File: src/rtl/rgb_mixer_core_if.sv
// Wishbone slave bundle between the Caravel wrapper and the RGB mixer core.
// Signal names follow the wrapper's wbs_* port names so the hookup reads one-to-one.
interface rgb_mixer_core_if;
   logic        wbs_stb_i;
   logic        wbs_cyc_i;
   logic        wbs_we_i;
   logic [3:0]  wbs_sel_i;
   logic [31:0] wbs_dat_i;
   logic [31:0] wbs_adr_i;
   logic        wbs_ack_o;
   logic [31:0] wbs_dat_o;

   modport master (
      output wbs_stb_i, wbs_cyc_i, wbs_we_i, wbs_sel_i, wbs_dat_i, wbs_adr_i,
      input  wbs_ack_o, wbs_dat_o
   );

   modport slave (
      input  wbs_stb_i, wbs_cyc_i, wbs_we_i, wbs_sel_i, wbs_dat_i, wbs_adr_i,
      output wbs_ack_o, wbs_dat_o
   );
endinterface

File: src/rtl/rgb_mixer_core.sv
// Three-channel RGB mixer: debounced quadrature encoders adjust saturating 8-bit values,
// each value drives a PWM output, and all three are accessible over Wishbone.
module rgb_mixer_core #(
   parameter int          DEBOUNCE_BITS = 8,
   parameter logic [31:0] ID_WORD       = 32'h5247_4231
) (
   input  logic              wb_clk_i,
   input  logic              wb_rst_ni,
   rgb_mixer_core_if.slave   wb,
   input  logic [2:0]        enc_a,
   input  logic [2:0]        enc_b,
   output logic [2:0]        pwm_o,
   output logic [23:0]       value_o
);

   localparam logic [DEBOUNCE_BITS-1:0] PRESC_ONE = {{(DEBOUNCE_BITS-1){1'b0}}, 1'b1};

   logic [DEBOUNCE_BITS-1:0] presc;
   logic                     strobe;
   logic [2:0]               a_s1, a_s2, b_s1, b_s2;
   logic [2:0][2:0]          a_hist, b_hist, a_nxt, b_nxt;
   logic [2:0]               a_deb, b_deb, a_deb_q;
   logic [2:0]               step;
   logic [2:0]               wr_hit;
   logic [2:0][7:0]          val;
   logic [7:0]               cnt;
   logic                     req;
   logic [1:0]               idx;
   logic [31:0]              rd_mux;
   logic                     unused_ok;

   assign strobe  = &presc;
   assign req     = wb.wbs_stb_i & wb.wbs_cyc_i & ~wb.wbs_ack_o;
   assign idx     = wb.wbs_adr_i[3:2];
   assign step    = a_deb & ~a_deb_q;
   assign value_o = {val[2], val[1], val[0]};
   assign unused_ok = ^{wb.wbs_sel_i[3:1], wb.wbs_dat_i[31:8],
                        wb.wbs_adr_i[31:4], wb.wbs_adr_i[1:0]};

   always_comb begin
      a_nxt  = '0;
      b_nxt  = '0;
      wr_hit = '0;
      for (int i = 0; i < 3; i++) begin
         a_nxt[i]  = {a_hist[i][1:0], a_s2[i]};
         b_nxt[i]  = {b_hist[i][1:0], b_s2[i]};
         wr_hit[i] = req & wb.wbs_we_i & wb.wbs_sel_i[0] & (idx == 2'(i));
      end
   end

   always_comb begin
      rd_mux = ID_WORD;
      case (idx)
         2'd0:    rd_mux = {24'b0, val[0]};
         2'd1:    rd_mux = {24'b0, val[1]};
         2'd2:    rd_mux = {24'b0, val[2]};
         default: rd_mux = ID_WORD;
      endcase
   end

   // Debounced level flips only when the whole history agrees on the opposite level.
   always_ff @(posedge wb_clk_i) begin
      if (!wb_rst_ni) begin
         presc   <= '0;
         a_s1    <= '0;
         a_s2    <= '0;
         b_s1    <= '0;
         b_s2    <= '0;
         a_hist  <= '0;
         b_hist  <= '0;
         a_deb   <= '0;
         b_deb   <= '0;
         a_deb_q <= '0;
      end else begin
         presc   <= presc + PRESC_ONE;
         a_s1    <= enc_a;
         a_s2    <= a_s1;
         b_s1    <= enc_b;
         b_s2    <= b_s1;
         a_deb_q <= a_deb;
         if (strobe) begin
            a_hist <= a_nxt;
            b_hist <= b_nxt;
            for (int i = 0; i < 3; i++) begin
               if (a_nxt[i] == {3{~a_deb[i]}}) a_deb[i] <= ~a_deb[i];
               if (b_nxt[i] == {3{~b_deb[i]}}) b_deb[i] <= ~b_deb[i];
            end
         end
      end
   end

   // A bus write to a channel overrides an encoder step landing in the same clock.
   always_ff @(posedge wb_clk_i) begin
      if (!wb_rst_ni) begin
         val <= '0;
      end else begin
         for (int i = 0; i < 3; i++) begin
            if (wr_hit[i]) begin
               val[i] <= wb.wbs_dat_i[7:0];
            end else if (step[i]) begin
               if (!b_deb[i]) begin
                  if (val[i] != 8'hff) val[i] <= val[i] + 8'd1;
               end else begin
                  if (val[i] != 8'h00) val[i] <= val[i] - 8'd1;
               end
            end
         end
      end
   end

   always_ff @(posedge wb_clk_i) begin
      if (!wb_rst_ni) begin
         wb.wbs_ack_o <= 1'b0;
         wb.wbs_dat_o <= '0;
      end else begin
         wb.wbs_ack_o <= req;
         if (req && !wb.wbs_we_i) wb.wbs_dat_o <= rd_mux;
         else                     wb.wbs_dat_o <= '0;
      end
   end

   always_ff @(posedge wb_clk_i) begin
      if (!wb_rst_ni) begin
         cnt   <= '0;
         pwm_o <= '0;
      end else begin
         cnt <= cnt + 8'd1;
         for (int i = 0; i < 3; i++) pwm_o[i] <= (cnt < val[i]);
      end
   end

endmodule

File: src/flat_wrapper.sv
// flat-port wrapper written by rule: the top's interface ports become plain ports
module rgb_mixer_core_flat 
#(
   parameter int          DEBOUNCE_BITS = 8,
   parameter logic [31:0] ID_WORD       = 32'h5247_4231
)
  (wb_clk_i, wb_rst_ni, enc_a, enc_b, pwm_o, value_o, wb_wbs_stb_i, wb_wbs_cyc_i, wb_wbs_we_i, wb_wbs_sel_i, wb_wbs_dat_i, wb_wbs_adr_i, wb_wbs_ack_o, wb_wbs_dat_o);
  rgb_mixer_core_if wb_i ();
  input  logic wb_clk_i;
  input  logic wb_rst_ni;
  input  logic [2:0] enc_a;
  input  logic [2:0] enc_b;
  output logic [2:0] pwm_o;
  output logic [23:0] value_o;
  input wire logic [$bits(wb_i.wbs_stb_i)-1:0] wb_wbs_stb_i;
  input wire logic [$bits(wb_i.wbs_cyc_i)-1:0] wb_wbs_cyc_i;
  input wire logic [$bits(wb_i.wbs_we_i)-1:0] wb_wbs_we_i;
  input wire logic [$bits(wb_i.wbs_sel_i)-1:0] wb_wbs_sel_i;
  input wire logic [$bits(wb_i.wbs_dat_i)-1:0] wb_wbs_dat_i;
  input wire logic [$bits(wb_i.wbs_adr_i)-1:0] wb_wbs_adr_i;
  output wire logic [$bits(wb_i.wbs_ack_o)-1:0] wb_wbs_ack_o;
  output wire logic [$bits(wb_i.wbs_dat_o)-1:0] wb_wbs_dat_o;
  assign wb_i.wbs_stb_i = wb_wbs_stb_i;
  assign wb_i.wbs_cyc_i = wb_wbs_cyc_i;
  assign wb_i.wbs_we_i = wb_wbs_we_i;
  assign wb_i.wbs_sel_i = wb_wbs_sel_i;
  assign wb_i.wbs_dat_i = wb_wbs_dat_i;
  assign wb_i.wbs_adr_i = wb_wbs_adr_i;
  assign wb_wbs_ack_o = wb_i.wbs_ack_o;
  assign wb_wbs_dat_o = wb_i.wbs_dat_o;
  rgb_mixer_core #(.DEBOUNCE_BITS(DEBOUNCE_BITS), .ID_WORD(ID_WORD)) u_core (.wb_clk_i(wb_clk_i), .wb_rst_ni(wb_rst_ni), .wb(wb_i), .enc_a(enc_a), .enc_b(enc_b), .pwm_o(pwm_o), .value_o(value_o));
endmodule
File: config.mk
export PLATFORM = ihp-sg13g2
export DESIGN_NAME = rgb_mixer_core_flat
export DESIGN_NICKNAME = d
export VERILOG_FILES = /design/src/rtl/rgb_mixer_core_if.sv /design/src/rtl/rgb_mixer_core.sv /design/src/flat_wrapper.sv
export SDC_FILE = /design/constraint.sdc
export NUM_CORES = 1
export LEC_CHECK = 0
export BUFFER_PORTS_ARGS = -buffer_cell sg13g2_buf_2
export CELL_PAD_IN_SITES_DETAIL_PLACEMENT = 1
export CELL_PAD_IN_SITES_GLOBAL_PLACEMENT = 2
export CORE_ASPECT_RATIO = 0.8
export CORE_MARGIN = 24
export CORE_UTILIZATION = 31
export CTS_BUF_LIST = sg13g2_buf_2 sg13g2_buf_4 sg13g2_buf_8
export DETAILED_ROUTE_END_ITERATION = 10
export HOLD_SLACK_MARGIN = 0.15
export PLACE_DENSITY_LB_ADDON = 0.1
export SYNTH_ARGS = -nofsm -noshare
export SYNTH_HDL_FRONTEND = slang
export SYNTH_SLANG_ARGS = --single-unit
File: constraint.sdc
create_clock -name wb_clk_i -period 1.3 [get_ports wb_clk_i]
set_clock_uncertainty 0.15 [all_clocks]
set_input_delay 0.13 -clock wb_clk_i [delete_from_list [all_inputs] [get_ports wb_clk_i]]
set_output_delay 0.13 -clock wb_clk_i [all_outputs]
set_load 0.1 [all_outputs]
# [Word level (Yosys, flattened, before mapping)]
# Index checks and enable logic that the tools add are counted.
[totals] regBits=109 out_inout_bits=60 elab_cells=105
[op_classes] add_sub_neg=8 magnitude_cmp=3 n_eq_ne=14 mux=16 n_bitwise=16 n_reduce_logical=23
[ops] op="2-to-1 mux 8 bit" n=15
[ops] op="one-hot mux 31 bit (3 select lines)" n=1
[ops] op="AND reduction 9 bit" n=6
[ops] op="adder 8 x 1 -> 8 bit, second input constant" n=5
[ops] op="< comparator 8 bit" n=3
[ops] op="!= test 8 bit, second input constant" n=3
[ops] op="nonzero test 8 bit" n=3
[ops] op="subtractor 8 x 1 -> 8 bit, second input constant" n=3
[ops] op="== test 3 bit" n=6
[ops] op="!= test 3 bit, second input constant" n=3
[ops] op="AND reduction 3 bit" n=3
[ops] op="nonzero test 3 bit" n=3
[ops] op="AND reduction 8 bit" n=1
[ops] op="bitwise AND 1 bit" n=7
[ops] op="NOT 1 bit" n=7
[ops] op="nonzero test 2 bit" n=3
[ops] op="bitwise AND 3 bit" n=1
[ops] op="NOT 3 bit" n=1
[ops] op="== test 2 x 1 -> 1 bit, second input constant" n=1
[ops] op="== test 2 bit, second input constant" n=1
[ops] op="zero test 2 bit" n=1
[ops] op="AND reduction 2 bit" n=1
[ops] op="logical AND 1 bit" n=1
[ops] op="zero test 1 bit" n=1

# [Longest topological paths before layout]
# Gate-level depths: netlist (run 1).
[depth] word_depth=7 ltp_mapped=8 mapped_depth_nobuf=6

# [Least setup slack after synthesis (run 1)]
# Ideal clock, no wire load.
[synth_timing] kind="flip-flop to flip-flop" from="register u_core.val (netlist bit u_core.value_o[17])" to="register u_core.val (netlist bit u_core.value_o[21])" setup_time_ns=0.130 arrival_ns=1.438 required_ns=1.020 setup_slack_ns=-0.417 path_stages_with_launch=9 n_path_buf=2 path_cell_list="dfrbpq_1 > buf_4 > nand3b_1 > nor4_1 > or3_1 > buf_2 > nor2_1 > xnor2_1 > o21ai_1"
[synth_via] elab_chain_len=5 elab_cells_between_ends=12 cone_classes="add/sub (2); eq/ne (2); mux (5); reduce/logical (3)"
[synth_lines] item="start: declaration" line_no="rgb_mixer_core.sv:25" text="logic [2:0][7:0] val;"
[synth_lines] item="start signal: indexed assignment" line_no="rgb_mixer_core.sv:99" text="val[i] <= wb.wbs_dat_i[7:0];"
[synth_lines] item="adder 8 x 1 -> 8 bit or subtractor 8 x 1 -> 8 bit (tied branches)" line_no="rgb_mixer_core.sv:102, rgb_mixer_core.sv:104"
[synth_lines] item="2-to-1 mux 8 bit (on tied branches)" line_no="rgb_mixer_core.sv:102, rgb_mixer_core.sv:104"
[synth_lines] item="2-to-1 mux 8 bit" line_no="rgb_mixer_core.sv:101" text="if (!b_deb[i]) begin"
[synth_lines] item="2-to-1 mux 8 bit" line_no="rgb_mixer_core.sv:100" text="end else if (step[i]) begin"
[synth_lines] item="2-to-1 mux 8 bit" line_no="rgb_mixer_core.sv:98" text="if (wr_hit[i]) begin"
# Parallel ways exist; a longest one is shown, timed or not. The select of a mux whose other input is x is not followed.
# A chain may end at the register's enable or synchronous reset.

# [Final worst setup path (run 1)]
[layout_timing] from="register u_core.presc[0]" to="register u_core.b_deb[2]"
[layout_via] elab_chain_len=1
[layout_lines] item="start: declaration" line_no="rgb_mixer_core.sv:18" text="logic [DEBOUNCE_BITS-1:0] presc;"
[layout_lines] item="start signal: assignment" line_no="rgb_mixer_core.sv:75" text="presc <= presc + PRESC_ONE;"
[layout_lines] item="AND reduction 9 bit (no line)"
[layout_lines] item="end signal: assignment" line_no="rgb_mixer_core.sv:72" text="b_deb <= '0;"
[layout_lines] item="end: declaration" line_no="rgb_mixer_core.sv:22" text="logic [2:0] a_deb, b_deb, a_deb_q;"
# No other way between the ends.

==> reports/metrics.yaml, run 1 <==
wirelength_metal2_um: 12800
min_period_ns: 1.35
ios: 139
drv_cap: 0
power_leakage_nw: 969
worstSetupPathType: "flip-flop to flip-flop"
dr.pass1.iters: 4
fmax_mhz: 742
dieArea_mm2: 0.0474
critPathArrivalTime_ns: 1.30
crit_path_end_kind: "flip-flop"
grt_pass1_vias: 4937
setup_ws_ns: -0.0474
avgSynthCellArea_um2: 15.1
final_util_pct: 43.4
die_h_um: 200
fanout_violations: 1
place_ws_ns: -0.0921
antenna_cells: 0
hold_viol_final: 0
antenna_found_initial: 0
drv_slew: 0
startpoint: "u_core.presc[0]$_SDFF_PN0_"
cts_max_level: 4
dieWidth_um: 237
hp-start: "wb_wbs_sel_i[0]"
wirelength_um: 23500
worstPathRequired_ns: 1.26
grt-ovfl-total: 0
synthTopCellsByArea: "dfrbpq_1, o21ai_1, nand2_1"
ir_drop_mv: 12.1
synth_most_common_cell: "dfrbpq_1"
dp_hpwl_um: 18200
syn2layout_area_growth_pct: 35.9
grt_pass1_wl_um: 35400
detail-route-antenna-nets: 0
final_nets: 937
wl_per_cell_um: 27.0
ys_seq_area_share_pct: 47.3
core-area_mm2: 0.0279
finalSetupViolations: 16
clk_latency_ns: 0.23
status: "complete, but fails checks"
wl_metal3_um: 10400
metal4_length_um: 321
rsz0062_at_grt: "yes"
dr.first_iter.drc_count: 184
cts_root_buf: "buf_8"
dr_total_vias: 4525
final_layout_size_suffix_gt1_share_pct: 25.9
clkSinkCount: 86
synthCells: 591
grtUsageTotal_pct: 6.69
numCtsBuffers: 17
cts_tree: "done"
grt_max_degree: 17
ff_latch_area_mm2: 0.00427
synth_warnings: 1
clkTransAtPathRegs_ns: 0.03
min_period_over_period_pct: 104
slew-limit-headroom_pct: 90.8
start_kind: "flip-flop"
tns_ns: -0.329
path_max_fanout: 8
drc: 0
gp_congestion: 0.495
fin_total_pwr_w: 0.00588
worst_pin_slew_ns: 0.232
synth_commonest_cells: "dfrbpq_1, nand2_1, o21ai_1, buf_1, nor2_1"
multi_input_area_mm2: 0.00427
yosysUniqueCellTypes: 34
synth_seq_cells: 86
violations: "max-fanout violations, negative setup slack"
rr_startpoint: "u_core.presc[0]$_SDFF_PN0_"
synthFlopType: "dfrbpq_1"
fill_cells: 2002
hold_path.class: "primary input to flip-flop"
tap_cells: 0
synth_top_area_share_pct: 47.3
synth_area_leader_cell: "dfrbpq_1"
rows: 39
clockBufferDepth: 2
p_per_area_mw_per_mm2: 486
vias_per_cell: 5.20
initial_core_util_pct: 31.9
port-buffer-count: 66
syn_area_mm2: 0.00891
timing.hold.ws_ns: 0.135
[worst paths after layout]
kind	depth (start not counted)	slack, ns	end
setup / recovery	8	-0.05	u_core.b_deb[2]$_SDFFE_PN0P_
hold / removal	5	0.14	u_core.value_o[0]$_SDFFE_PN0P_
setup reg to reg	8	-0.05	u_core.b_deb[2]$_SDFFE_PN0P_
hold reg to reg	2	0.16	u_core.a_deb_q[2]$_SDFF_PN0_
[logic make-up (layout without fill, tap and decap cells)]
kind of cell	after synthesis	after routing	synth area share [%]
AO/OA/AOI/OAI	108	108	12.0
XOR/XNOR	36	36	5.87
buffers and inverters	92	273	7.56
flip-flops	86	86	47.3
multiplexers	8	8	1.63
other	2	101	0.163
AND/OR/NAND/NOR	259	259	25.4
[sequential cells by signal (all words and copies together) (netlist names), 6 cells and up]
name,flops
u_core.cnt,8
u_core.a_hist,6
u_core.b_hist,6
u_core.wb.wbs_dat_o,9
u_core.presc,8
u_core.value_o,24
[power breakdown]
group          internal (W)  switching (W)  total (W)
sequential          0.00364      0.0000220    0.00366
combinational      0.000131       0.000279   0.000410
clock               0.00105       0.000759    0.00181
total               0.00482        0.00106    0.00588
[critical path, stage by stage (launching register included)]
cell	delay, ns
dfrbpq_2	0.18
and4_1	0.18
nand4_1	0.17
nor2_2	0.12
buf_2	0.10
buf_8	0.08
and2_2	0.12
a21oi_2	0.06
nor3_2	0.06
[routing by layer]
metal	part of all wire, %	up-vias	GRT usage, %
Metal5	0	-	0
Metal2	55	2008	15.8
Metal1	-	2471	-
Metal4	1.4	0	0
Metal3	44	46	11.4
[cell type report]
class,count,share of cell area (%)
Multi-Input combinational cell,411,35.3
Inverter,24,1.12
Sequential cell,86,35.3
Clock buffer,22,3.69
Tie cell,101,6.06
Clock inverter,10,0.450
Timing Repair Buffer,217,18.1
[layout by cell type, fill, tap and decap left out, types with 27 or more instances in the layout]
cell	n
buf_2	96
tiehi	86
buf_1	83
o21ai_1	57
nand2_1	55
dfrbpq_1	53
nor2_1	42
dfrbpq_2	33
inv_1	31
dlygate4sd3_1	28
xnor2_1	27
buf_8	27
[what timing repair did]
action                                 in CTS  in global routing
pin swaps                                  10                 42
setup buffers                               9                 28
endpoints found under the hold margin      43                 10
hold buffers                               28                  1
setup endpoints to repair                  23                 44
gates resized for setup                    14                 63
[through the flow]
step / area [µm²] / cells
final: 12100 / 871
after global routing: 12100 / 871
after CTS: 11600 / 843
after detailed placement: 10500 / 775
after global placement: 10500 / 775
after floorplan: 9980 / 690
(Power assumes the default switching activity.)
==> run 2: changes to the inputs <==
==> constraint.sdc (replaced) <==
create_clock -name wb_clk_i -period 1.2 [get_ports wb_clk_i]
set_clock_uncertainty 0.15 [all_clocks]
set_input_delay 0.12 -clock wb_clk_i [delete_from_list [all_inputs] [get_ports wb_clk_i]]
set_output_delay 0.12 -clock wb_clk_i [all_outputs]
set_load 0.1 [all_outputs]
==> reports/metrics.yaml, run 2 (synthesis gave the netlist of run 1 again) <==
min_path_cells: 6
hold_viol_final: 0
rr_worst_depth: 7
violations: "max-fanout violations, negative setup slack"
vias_per_cell: 5.11
grt_pass1_wl_um: 35500
grtUsageTotal_pct: 6.68
detail-route-antenna-nets: 0
layout_commonest_cell: "buf_1"
crit_family: "simple AND/OR/NAND/NOR gates"
path_cells: "nand3b_1 -> nor4_2 -> or3_2 -> buf_2 -> nor2_2 -> xnor2_1 -> o21ai_1"
rows: 39
place_inst: 815
fill_cells: 2020
port-buffer-count: 66
tns_ns: -2.69
setup_ws_ns: -0.201
worstPathRequired_ns: 1.16
crit_end: "u_core.value_o[21]$_SDFFE_PN0P_"
numCtsBuffers: 17
worst_pin_slew_ns: 0.228
ff2ff_setup_slack_ns: -0.20
fanout_violations: 1
timing.rr.end: "u_core.value_o[21]$_SDFFE_PN0P_"
clk_latency_ns: 0.24
die_h_um: 200
metal4_length_um: 169
antenna_found_initial: 0
cts_max_level: 4
hold_buffers: 25
crit_path_end_kind: "flip-flop"
p_per_area_mw_per_mm2: 511
grt_max_degree: 17
worstSetupPathType: "flip-flop to flip-flop"
wl_metal3_um: 10100
rr_startpoint: "u_core.b_deb[2]$_SDFFE_PN0P_"
critPathArrivalTime_ns: 1.36
drv_slew: 0
ff_latch_area_mm2: 0.00427
tap_cells: 0
antenna_cells: 0
critPathBufInv: 1
drc: 0
final_layout_size_suffix_gt1_share_pct: 26.3
startpoint: "u_core.b_deb[2]$_SDFFE_PN0P_"
dr.pass1.iters: 4
wirelength_metal2_um: 13200
core-area_mm2: 0.0279
critPathMaxStageDelay_ns: 0.23
hold_path.class: "primary input to flip-flop"
min_period_ns: 1.40
dr_total_vias: 4612
dieWidth_um: 237
rsz0062_at_grt: "yes"
gp_congestion: 0.503
clockBufferDepth: 2
clkTransAtPathRegs_ns: 0.03
initial_core_util_pct: 31.9
cts_tree: "done"
min_period_over_period_pct: 117
dp_hpwl_um: 18300
ios: 139
power_leakage_nw: 945
cts_root_buf: "buf_8"
dr.first_iter.drc_count: 189
fmax_mhz: 714
ir_drop_mv: 20.8
finalSetupViolations: 37
multi_input_area_mm2: 0.00427
syn2layout_area_growth_pct: 40.3
slowest_stage: "nor4_2"
slew-limit-headroom_pct: 90.9
wl_per_cell_um: 26.0
wirelength_um: 23400
grt_pass1_vias: 5067
cp.depth: 7
status: "complete, but fails checks"
drv_cap: 0
largest_reg_flops: 24
final_nets: 968
path_max_fanout: 7
dieArea_mm2: 0.0474
fin_cells: 902
grt-ovfl-total: 0
clkSinkCount: 86
start_kind: "flip-flop"
layout_common_cells: "buf_1, buf_2, tiehi"
==> run 2: how the worst min path moves through the flow <==
stage,from,to,slack [ns]
2_1_floorplan,enc_a[0],u_core.a_s1[0]$_SDFF_PN0_,0.06
3_3_place_gp,u_core.a_s1[0]$_SDFF_PN0_,u_core.a_s2[0]$_SDFF_PN0_,0.11
3_5_place_dp,u_core.a_s1[1]$_SDFF_PN0_,u_core.a_s2[1]$_SDFF_PN0_,0.10
4_1_cts,wb_wbs_we_i,u_core.value_o[0]$_SDFFE_PN0P_,0.15
5_1_grt,wb_wbs_cyc_i,u_core.wb.wbs_dat_o[28]$_SDFF_PN0_,0.13
6_report,wb_wbs_cyc_i,u_core.wb.wbs_dat_o[28]$_SDFF_PN0_,0.12
==> run 2: area by class of cell <==
cell class | instances | share of cell area (%)
clock inverter | 10 | 0.436
clock buffer | 22 | 3.57
sequential | 86 | 34.2
multi-input combinational | 411 | 34.2
timing repair buffer | 248 | 20.5
tie | 101 | 5.87
inverter | 24 | 1.22
==> run 2: routing by layer <==
metal	global-route usage (%)	vias to the layer above	part of all wire, %
Metal5	0	-	0
Metal4	0	0	0.72
Metal3	11.0	32	43
Metal2	16.2	2048	56
Metal1	-	2532	-
==> run 2: stage by stage <==
stage / utilization (%) / setup WS (ns) / power, W / hold WS, ns / instance area [µm²]
2_1_floorplan: - / -0.230 / 0.00428 / 0.0613 / 10100
6_report: 44.8 / -0.201 / 0.00638 / 0.119 / 12500
5_1_grt: 44.8 / -0.280 / 0.00661 / 0.133 / 12500
4_1_cts: 43.7 / -0.0971 / 0.00642 / 0.152 / 12200
3_5_place_dp: 39.1 / -0.177 / 0.00438 / 0.103 / 10900
3_3_place_gp: 39.1 / -0.109 / 0.00438 / 0.105 / 10900
==> run 2: repair_timing <==
item,in CTS,in global routing
endpoints found under the setup margin,48,59
endpoints found under the hold margin,46,2
pin swaps,33,30
resized for setup,40,49
setup buffers,27,11
==> run 2: worst min-delay path: stages <==
cell and delay (ns):
buf_2 0.06, nand3b_1 0.05, buf_1 0.08, nor2_1 0.05, nand2b_2 0.08, nor3_1 0.05
==> run 2: report_power, final <==
part | internal, W | switching (W)
sequential | 0.00394 | 0.0000220
combinational | 0.000150 | 0.000303
clock | 0.00114 | 0.000829
